--- src/rtl/sreg_target_if.sv ---
// Serial configuration link between sreg_ctrl (master) and sreg_target (slave).
interface sreg_target_if;
  logic       shift;
  logic       sclk;
  logic       serial_in;
  logic       write_cfg;
  logic [1:0] sreg_out;

  modport master (output shift, output sclk, output serial_in, output write_cfg, input sreg_out);
  modport slave  (input shift, input sclk, input serial_in, input write_cfg, output sreg_out);
endinterface

--- src/rtl/sreg_target.sv ---
// IC-side responder for the configuration shift-register protocol.
// Optional write-length check enabled by defining SREG_TGT_LEN_CHECK_EN.
module sreg_target #(
  parameter int unsigned          CHAIN_LEN   = 42,
  parameter int unsigned          SYNC_STAGES = 2,
  parameter logic [CHAIN_LEN-1:0] CFG_RESET   = '0
) (
  input  logic                              clk,
  input  logic                              rst,
  sreg_target_if.slave                      sif,
  output logic [CHAIN_LEN-1:0]              cfg_out,
  output logic                              cfg_upd,
  output logic                              len_err,
  output logic                              busy,
  output logic [$clog2(CHAIN_LEN+1)-1:0]    bit_cnt
);
  localparam int unsigned HALF = CHAIN_LEN / 2;
  localparam int unsigned CW   = $clog2(CHAIN_LEN + 1);
  localparam int unsigned SW   = SYNC_STAGES * 4;

  localparam logic [1:0] ST_IDLE    = 2'd0;
  localparam logic [1:0] ST_CAPTURE = 2'd1;
  localparam logic [1:0] ST_SHIFT   = 2'd2;
  localparam logic [1:0] ST_COMMIT  = 2'd3;

  logic [SW-1:0]        sync_q, sync_d;
  logic [3:0]           in_s;
  logic [1:0]           prev_q, prev_d;
  logic                 shift_rise, shift_fall, sclk_rise;
  logic [1:0]           state_q, state_d;
  logic                 wr_mode_q, wr_mode_d;
  logic [CHAIN_LEN-1:0] chain_q, chain_d;
  logic [CHAIN_LEN-1:0] cfg_q, cfg_d;
  logic                 cfg_upd_q, cfg_upd_d;
  logic                 len_err_q, len_err_d;
  logic                 busy_q, busy_d;
  logic [CW-1:0]        bit_cnt_q, bit_cnt_d;

  // Synchronizer: 4 lanes per stage {write_cfg, serial_in, sclk, shift}, stage 0 in the low nibble.
  always_comb begin
    sync_d     = SW'({sync_q, sif.write_cfg, sif.serial_in, sif.sclk, sif.shift});
    in_s       = sync_q[SW-1 -: 4];
    prev_d     = in_s[1:0];
    shift_rise = in_s[0] & ~prev_q[0];
    shift_fall = ~in_s[0] & prev_q[0];
    sclk_rise  = in_s[1] & ~prev_q[1];
  end

  // Transaction FSM and datapath next-state.
  always_comb begin
    state_d   = state_q;
    wr_mode_d = wr_mode_q;
    chain_d   = chain_q;
    cfg_d     = cfg_q;
    cfg_upd_d = 1'b0;
    len_err_d = 1'b0;
    bit_cnt_d = bit_cnt_q;
    unique case (state_q)
      ST_IDLE: begin
        if (shift_rise) begin
          wr_mode_d = in_s[3];
          state_d   = ST_CAPTURE;
        end
      end
      ST_CAPTURE: begin
        chain_d   = cfg_q;
        bit_cnt_d = '0;
        state_d   = shift_fall ? ST_IDLE : ST_SHIFT;
      end
      ST_SHIFT: begin
        if (sclk_rise) begin
          chain_d = {chain_q[CHAIN_LEN-2:0], in_s[2]};
          if (bit_cnt_q != '1) bit_cnt_d = bit_cnt_q + CW'(1);
        end
        if (shift_fall) state_d = wr_mode_q ? ST_COMMIT : ST_IDLE;
      end
      ST_COMMIT: begin
`ifdef SREG_TGT_LEN_CHECK_EN
        if (bit_cnt_q == CW'(CHAIN_LEN)) begin
          cfg_d     = chain_q;
          cfg_upd_d = 1'b1;
        end else begin
          len_err_d = 1'b1;
        end
`else
        cfg_d     = chain_q;
        cfg_upd_d = 1'b1;
`endif
        if (shift_rise) begin
          wr_mode_d = in_s[3];
          state_d   = ST_CAPTURE;
        end else begin
          state_d   = ST_IDLE;
        end
      end
      default: state_d = ST_IDLE;
    endcase
    busy_d = (state_d != ST_IDLE);
  end

  always_ff @(posedge clk) begin
    if (rst) begin
      sync_q    <= '0;
      prev_q    <= '0;
      state_q   <= ST_IDLE;
      wr_mode_q <= 1'b0;
      chain_q   <= '0;
      cfg_q     <= CFG_RESET;
      cfg_upd_q <= 1'b0;
      len_err_q <= 1'b0;
      busy_q    <= 1'b0;
      bit_cnt_q <= '0;
    end else begin
      sync_q    <= sync_d;
      prev_q    <= prev_d;
      state_q   <= state_d;
      wr_mode_q <= wr_mode_d;
      chain_q   <= chain_d;
      cfg_q     <= cfg_d;
      cfg_upd_q <= cfg_upd_d;
      len_err_q <= len_err_d;
      busy_q    <= busy_d;
      bit_cnt_q <= bit_cnt_d;
    end
  end

  assign sif.sreg_out = {chain_q[HALF-1], chain_q[CHAIN_LEN-1]};
  assign cfg_out      = cfg_q;
  assign cfg_upd      = cfg_upd_q;
  assign len_err      = len_err_q;
  assign busy         = busy_q;
  assign bit_cnt      = bit_cnt_q;
endmodule

--- src/flat_wrapper.sv ---
// flat-port wrapper written by rule: the top's interface ports become plain ports
module sreg_target_flat 
#(
  parameter int unsigned          CHAIN_LEN   = 42,
  parameter int unsigned          SYNC_STAGES = 2,
  parameter logic [CHAIN_LEN-1:0] CFG_RESET   = '0
)
  (clk, rst, cfg_out, cfg_upd, len_err, busy, bit_cnt, sif_shift, sif_sclk, sif_serial_in, sif_write_cfg, sif_sreg_out);
  sreg_target_if sif_i ();
  input  logic clk;
  input  logic rst;
  output logic [CHAIN_LEN-1:0] cfg_out;
  output logic cfg_upd;
  output logic len_err;
  output logic busy;
  output logic [$clog2(CHAIN_LEN+1)-1:0] bit_cnt;
  input wire logic [$bits(sif_i.shift)-1:0] sif_shift;
  input wire logic [$bits(sif_i.sclk)-1:0] sif_sclk;
  input wire logic [$bits(sif_i.serial_in)-1:0] sif_serial_in;
  input wire logic [$bits(sif_i.write_cfg)-1:0] sif_write_cfg;
  output wire logic [$bits(sif_i.sreg_out)-1:0] sif_sreg_out;
  assign sif_i.shift = sif_shift;
  assign sif_i.sclk = sif_sclk;
  assign sif_i.serial_in = sif_serial_in;
  assign sif_i.write_cfg = sif_write_cfg;
  assign sif_sreg_out = sif_i.sreg_out;
  sreg_target #(.CHAIN_LEN(CHAIN_LEN), .SYNC_STAGES(SYNC_STAGES), .CFG_RESET(CFG_RESET)) u_core (.clk(clk), .rst(rst), .sif(sif_i), .cfg_out(cfg_out), .cfg_upd(cfg_upd), .len_err(len_err), .busy(busy), .bit_cnt(bit_cnt));
endmodule
--- config.mk ---
export PLATFORM = ihp-sg13g2
export DESIGN_NAME = sreg_target_flat
export DESIGN_NICKNAME = d
export VERILOG_FILES = /design/src/rtl/sreg_target_if.sv /design/src/rtl/sreg_target.sv /design/src/flat_wrapper.sv
export SDC_FILE = /design/constraint.sdc
export NUM_CORES = 1
export LEC_CHECK = 0
export BUFFER_PORTS_ARGS = -buffer_cell sg13g2_buf_1
export CORE_MARGIN = 24
export CORE_UTILIZATION = 51
export CTS_CLUSTER_SIZE = 5
export DETAILED_ROUTE_END_ITERATION = 6
export HOLD_SLACK_MARGIN = 0.05
export PLACE_DENSITY = 0.72
export RECOVER_POWER = 50
export SLEW_MARGIN = 20
export SYNTH_ARGS = -nofsm -noshare
export SYNTH_HDL_FRONTEND = slang
export SYNTH_SLANG_ARGS = --single-unit
--- constraint.sdc ---
create_clock -name clk -period 1.1 [get_ports clk]
set_clock_uncertainty 0.05 [all_clocks]
set_input_delay 0.165 -clock clk [delete_from_list [all_inputs] [get_ports clk]]
set_output_delay 0.165 -clock clk [all_outputs]
set_load 0.01 [all_outputs]
==> summary.md, run 1 <==
| Metric | Value |
|---|---|
| Status | finished with violations |
| Failing checks | fanout limit |
| Fin area | 0.0121 mm² |
| Initial core utilization | 0.522 |
| Critical path arrival | 1210 ps |
| Mapped Area | 0.00985 mm² |
| FP Rows | 36 |
| Worst-margin pin slew | 233 ps |
| Worst VDD drop | 10.0 mV |
| Final Hold Violating Endpoints | 0 |
| Final cell count without fillers | 736 |
| PwrDens | 740 mW/mm² |
| CP max-delay cell | o21ai_1 |
| CP required | 1230 ps |
| Clock Tree Buf Depth | 2 |
| Register area share after synthesis | 0.522 |
| Critical path type | reg -> reg |
| Placer Congestion | 0.477 |
| Achievable Freq | 0.922 GHz |
| Post-layout nets | 737 |
| PortBufs | 57 |
| Area of the core | 0.0189 mm² |
| Post-layout min period | 1080 ps |
| Die H | 187 µm |
| CP Max Fanout | 5 |
| Synth area leader | dfrbpq_1 |
| Unique masters post-synth | 29 |
| Largest net degree at the start of global routing | 17 |
| Number of global-route vias before repair | 4093 |
| Routed Antenna Nets | 0 |
| Crit start category | flip-flop |
| Share of cells above drive strength 1 | 0.245 |
| DRT Pass-1 Iters | 4 |
| Detailed-route DRC error count | 0 |
| Ranking of synthesized cells by area | dfrbpq_1 (52%), nor2_2 (8.0%), mux2_1 (7.9%), nor3_2 (7.6%), nand2_1 (6.3%) |
| Post-Syn Instances | 513 |
| Final setup fails | 0 |
| Overflow after GRT | 0 |
| Crit-path cells | nand2b_2, o21ai_1, buf_8, buf_1, nor2_2, nor3_2 |
| Die area | 0.0350 mm² |
| Period utilisation layout | 0.986 |
| Count of pins over their slew limit | 0 |
| Final WS setup | 15.6 ps |
| Worst min-delay path class | reg -> reg |
| Largest delay contributor family on the critical path | buffers and inverters |
| Routed via count | 3898 |
| Leak | 497 nW |
| Overall routing resource usage | 0.0672 |
| Syn_area_per_cell | 19.2 µm² |
| Share of the synthesized area in the top cell type | 0.522 |
| Area delta synth->final | 23.1% |
| Setup_tns | 0 ps |
| Clk sinks | 105 |
| Via density | 5.30 |
| TritonCTS Buffers | 17 |
| CP Capture Type | flip-flop |
| Routed len/inst | 22.5 µm |
| Initial antenna violation count | 0 |
| Post-DP HPWL | 12700 µm |
| Buffers and inverters on the worst path | 2 |
| Worst skew pair latency | 300 ps |
| Worst-path clk slew | 30 ps |
| Number of synthesized register bits | 105 |
| CTS tree | built |
| Tap Cells | 0 |
| # diodes | 0 |
| Number of max-cap violations | 0 |
| Pins over their fanout limit | 1 |
| Inst Count DP | 700 |
| Routed WL | 16500 µm |
| First-pass GRT wire length | 26700 µm |
| Synth Warn # | 1 |
| CTS root buf | buf_8 |
| Iteration-0 DRC Markers | 220 |
| Chip width | 187 µm |
| Slowest stage delay, CP | 220 ps |
| Place WS | -85.1 ps |
| H-tree depth | 4 |
| Slew headroom | 0.907 |
| Area after DPL | 0.0111 mm² |
| Io pins | 59 |
-- path summary, 6_finish.rpt --
path | from | to | slack, ps | depth (start not counted)
max | u_core.state_q[0] | u_core.chain_q[6] | 20 | 6
min | u_core.sync_q[1] | u_core.sync_q[5] | 220 | 1
max reg2reg | u_core.state_q[0] | u_core.chain_q[6] | 20 | 6
min reg2reg | u_core.sync_q[1] | u_core.sync_q[5] | 220 | 1
-- per-stage QoR --
stage	hold slack [ps]	utilization	power, mW
global route	226	0.642	9.22
detailed placement	206	0.589	5.70
CTS	214	0.636	9.02
floorplan	196	-	5.64
global placement	198	0.589	5.69
finish	216	0.642	8.98
-- flip-flops by register name, summed over array words and instances, names as in the netlist --
signal	count
u_core.cfg_upd	1
u_core.bit_cnt	6
u_core.wr_mode_q	1
u_core.sync_q	8
u_core.prev_q	2
u_core.cfg_out	42
u_core.chain_q	42
u_core.busy	1
u_core.state_q	2
-- cell usage after synthesis --
cell type	n
tiehi	1
tielo	1
nand2_1	85
and3_1	1
a22oi_1	2
a21oi_2	1
nor2b_1	14
nor2b_2	1
dfrbpq_1	105
or2_1	1
nor3_2	46
and2_1	2
buf_8	13
nand3b_1	1
nand2b_1	5
nor2_2	72
buf_2	11
nor3_1	4
buf_1	16
and4_1	2
nand2b_2	2
mux2_1	43
buf_16	4
o21ai_1	7
nor2_1	18
nand4_1	2
a21oi_1	48
nand3_1	3
inv_1	2
-- per-layer routing --
metal | vias to the layer above | wire, µm | GRT usage
Metal4 | 0 | 278 | 0
Metal1 | 2121 | - | -
Metal2 | 1712 | 9310 | 0.179
Metal5 | - | 0 | 0
Metal3 | 65 | 6950 | 0.0989
-- cells by family (layout without fill, tap and decap cells) --
logic type	after synthesis	after routing	synth area share
mux	43	43	0.0792
other cells	2	106	0.00147
flops	105	105	0.522
buf+inv	46	165	0.0726
simple gates	259	259	0.270
compound gates	58	58	0.0543
-- cell type report --
| class | instances | area [µm²] |
|---|---|---|
| clock buffers | 17 | 749 |
| clock inverters | 7 | 38.1 |
| fillers | 934 | 6750 |
| inverters | 2 | 10.9 |
| multi-input cells | 360 | 3990 |
| flip-flops and latches | 105 | 5150 |
| tie cells | 106 | 769 |
| repair buffers | 139 | 1420 |
-- cells in the final DEF, fill, tap and decap left out, types with 2 or more instances in the layout --
master	instances
nand2b_2	2
dfrbpq_2	3
nand4_1	2
nor3_1	4
nor3_2	46
nor2b_2	2
a22oi_1	2
nor2b_1	13
a21oi_1	48
dfrbpq_1	102
nand2b_1	5
buf_1	99
nor2_2	72
buf_16	17
dlygate4sd3_1	5
nand3_1	3
buf_8	17
mux2_1	43
buf_4	7
buf_2	11
o21ai_1	7
nor2_1	18
tiehi	105
inv_1	9
nand2_1	85
-- what timing repair did --
item / 4_1_cts / 5_1_grt
hold buffers: 5 / 0
resized for setup: 3 / 17
setup buffers: 0 / 7
endpoints found under the setup margin: 38 / 24
endpoints found under the hold margin: 5 / 0
pin swaps: 1 / 3
-- power by group --
part	switching (mW)	internal [mW]	total (mW)
Sequential	0.0389	5.27	5.31
Clock	1.09	2.20	3.29
Combinational	0.208	0.175	0.383
Power figures use the tool's default switching activity.
==> run 2, diff against run 1 <==
--- a/config.mk
+++ b/config.mk
@@ -6,14 +6,14 @@
 export NUM_CORES = 1
 export LEC_CHECK = 0
 export BUFFER_PORTS_ARGS = -buffer_cell sg13g2_buf_1
-export CORE_MARGIN = 24
 export CORE_UTILIZATION = 51
 export CTS_CLUSTER_SIZE = 5
 export DETAILED_ROUTE_END_ITERATION = 6
 export HOLD_SLACK_MARGIN = 0.05
 export PLACE_DENSITY = 0.72
 export RECOVER_POWER = 50
-export SLEW_MARGIN = 20
+export SETUP_SLACK_MARGIN = 0.15
+export SLEW_MARGIN = 0
 export SYNTH_ARGS = -nofsm -noshare
 export SYNTH_HDL_FRONTEND = slang
 export SYNTH_SLANG_ARGS = --single-unit
==> summary.md, run 2 (synthesized netlist as in run 1, its figures left out) <==
| Metric | Value |
|---|---|
| Setup slack, reg-to-reg | 30 ps (was 20 ps) |
| Unrepaired setup endpoints after global routing | yes |
| R2R depth | 6 (unchanged) |
| CP Capture Type | flip-flop (unchanged) |
| Comb power frac | 0.043 (about the same) |
| Crit-path cells | nand2b_2, o21ai_1, buf_4, buf_8, nor2_2, nor3_2 (was nand2b_2, o21ai_1, buf_8, buf_1, nor2_2, nor3_2) |
| Fin util | 0.661 (was 0.642) |
| Share of cells above drive strength 1 | 0.282 (was 0.245) |
| Overflow after GRT | 0 (unchanged) |
| Fillers | 924 (was 934) |
| CP Max Fanout | 6 (was 5) |
| Area after DPL | 0.0111 mm² (about the same) |
| Area delta synth->final | 26.7% (was 23.1%) |
| Slew headroom | 0.906 (was 0.907) |
| Worst-path clk slew | 30 ps (about the same) |
| Tap Cells | 0 (unchanged) |
| Detailed-route DRC error count | 0 (unchanged) |
| Count of pins over their slew limit | 0 (unchanged) |
| Routed Antenna Nets | 0 (unchanged) |
| Worst r2r dst | u_core.chain_q[12] (was u_core.chain_q[6]) |
| Final WS setup | 33.7 ps (was 15.6 ps) |
| Critical path type | reg -> reg (unchanged) |
| Post-layout nets | 747 (was 737) |
| Overall routing resource usage | 0.0771 (was 0.0672) |
| H-tree depth | 4 (unchanged) |
| Final cell count without fillers | 753 (was 736) |
| Status | finished with violations (unchanged) |
| Buffers and inverters on the worst path | 2 (unchanged) |
| Chip width | 174 µm (was 187 µm) |
| Grt Metal4 use | 0 (unchanged) |
| Routed via count | 3967 (was 3898) |
| Pint | 7.72 mW (was 7.64 mW) |
| Net Switching | 1.38 mW (was 1.34 mW) |
| Grt Metal3 use | 0.111 (was 0.0989) |
| CTS tree | built (unchanged) |
| Metal2 Use GR | 0.210 (was 0.179) |
| Place WS | -29.4 ps (was -85.1 ps) |
| Setup_tns | 0 ps (unchanged) |
| Gr busiest metal | Metal2 (unchanged) |
| Die H | 174 µm (was 187 µm) |
| Worst flop-to-flop path startpoint | u_core.state_q[0] (unchanged) |
| Final Hold Violating Endpoints | 0 (unchanged) |
| Clock Tree Buf Depth | 2 (unchanged) |
| Crit start category | flip-flop (unchanged) |
| Period utilisation layout | 0.969 (was 0.986) |
| Most common cell after layout, fill and taps aside | tiehi (unchanged) |
| Pins over their fanout limit | 1 (unchanged) |
| Slowest stage delay, CP | 190 ps (was 220 ps) |
| PortBufs | 57 (unchanged) |
| Inst Count DP | 702 (was 700) |
| First-pass GRT wire length | 27500 µm (was 26700 µm) |
| # diodes | 0 (unchanged) |
| Worst VDD drop | 12.5 mV (was 10.0 mV) |
| CP required | 1210 ps (was 1230 ps) |
| Achievable Freq | 0.938 GHz (was 0.922 GHz) |
| Die area | 0.0303 mm² (was 0.0350 mm²) |
| Initial antenna violation count | 0 (unchanged) |
| Worst-margin pin slew | 235 ps (was 233 ps) |
| Fin area | 0.0125 mm² (was 0.0121 mm²) |
| Initial core utilization | 0.522 (unchanged) |
| Largest delay contributor family on the critical path | buffers and inverters (unchanged) |
| Post-DP HPWL | 12300 µm (was 12700 µm) |
| Final setup fails | 0 (unchanged) |
| DRT Pass-1 Iters | 4 (unchanged) |
| Area of the core | 0.0189 mm² (unchanged) |
| Iteration-0 DRC Markers | 160 (was 220) |
| TritonCTS Buffers | 17 (unchanged) |
| FP Rows | 36 (unchanged) |
| Worst min-delay path class | reg -> reg (unchanged) |
| Critical path arrival | 1180 ps (was 1210 ps) |
| Switch share | 0.152 (was 0.149) |
| WHS | 211 ps (was 216 ps) |
| Via density | 5.27 (was 5.30) |
| Clock Power Share | 0.373 (was 0.366) |
| Post-layout min period | 1070 ps (was 1080 ps) |
| Crit path depth | 6 (unchanged) |
| Sequential power share | 0.583 (was 0.591) |
| Largest net degree at the start of global routing | 17 (unchanged) |
| Worst skew pair latency | 300 ps (about the same) |
| Clk sinks | 105 (unchanged) |
| Routed WL | 16600 µm (was 16500 µm) |
| Number of global-route vias before repair | 4222 (was 4093) |
| Crit path to | u_core.chain_q[12] (was u_core.chain_q[6]) |
| Leak | 482 nW (was 497 nW) |
| Io pins | 59 (unchanged) |
| Number of max-cap violations | 0 (unchanged) |
| CP max-delay cell | dfrbpq_2 (was o21ai_1) |
| Tot Pwr | 9.10 mW (was 8.98 mW) |
| PwrDens | 729 mW/mm² (was 740 mW/mm²) |
| Worst setup path startpoint | u_core.state_q[0] (unchanged) |
| Placer Congestion | 0.486 (was 0.477) |
| Routed len/inst | 22.0 µm (was 22.5 µm) |
| CTS root buf | buf_8 (unchanged) |
| Failing checks | fanout limit (unchanged) |
| Commonest cells after routing, fill and taps aside | tiehi (105), dfrbpq_1 (102), buf_1 (95) (was tiehi (105), dfrbpq_1 (102), buf_1 (99)) |
==> run 2: cell types whose count changed in the layout (fill, tap and decap cells not counted), sizes merged <==
cell         delta
buf            +18
dlygate4sd3     -1
==> run 2: worst min path at each step <==
stage | cells after the start | end | from
after CTS | 3 | u_core.cfg_out[9] | rst
after detailed placement | 1 | u_core.sync_q[7] | u_core.sync_q[3]
after floorplan | 1 | u_core.sync_q[4] | u_core.sync_q[0]
final | 1 | u_core.sync_q[7] | u_core.sync_q[3]
after global placement | 1 | u_core.sync_q[4] | u_core.sync_q[0]
after global routing | 3 | u_core.cfg_out[10] | rst
==> run 2: routing by layer <==
layer / wire (µm) / part of all wire / up-vias
Metal4: 283 / 0.017 / 0
Metal2: 9730 / 0.59 / 1760
Metal3: 6580 / 0.40 / 62
Metal1: - / - / 2145
Metal5: 0 / 0 / -
==> run 2: area by class of cell <==
type	instances	area [µm²]	share of cell area
clock buffer	24	800	0.0641
clock inverter	7	38.1	0.00305
inverter	2	10.9	0.000872
multi-input combinational	360	4040	0.323
sequential	105	5150	0.413
tie	106	769	0.0616
timing repair buffer	149	1680	0.134
==> run 2: repair_timing <==
item,CTS,global route
pin swaps,12,3
resized for setup,52,17
hold endpoints to repair,4,0
endpoints found under the setup margin,90,93
setup buffers,13,3
hold buffers,4,0
gates cloned,0,0
==> run 2: power groups by stage <==
stage / registers, mW / logic, mW / clock network (mW)
4_1_cts: 5.31 / 0.385 / 3.46
2_1_floorplan: 5.34 / 0.290 / 0
3_3_place_gp: 5.35 / 0.326 / 0
3_5_place_dp: 5.36 / 0.335 / 0
6_report: 5.31 / 0.393 / 3.40
5_1_grt: 5.31 / 0.433 / 3.61
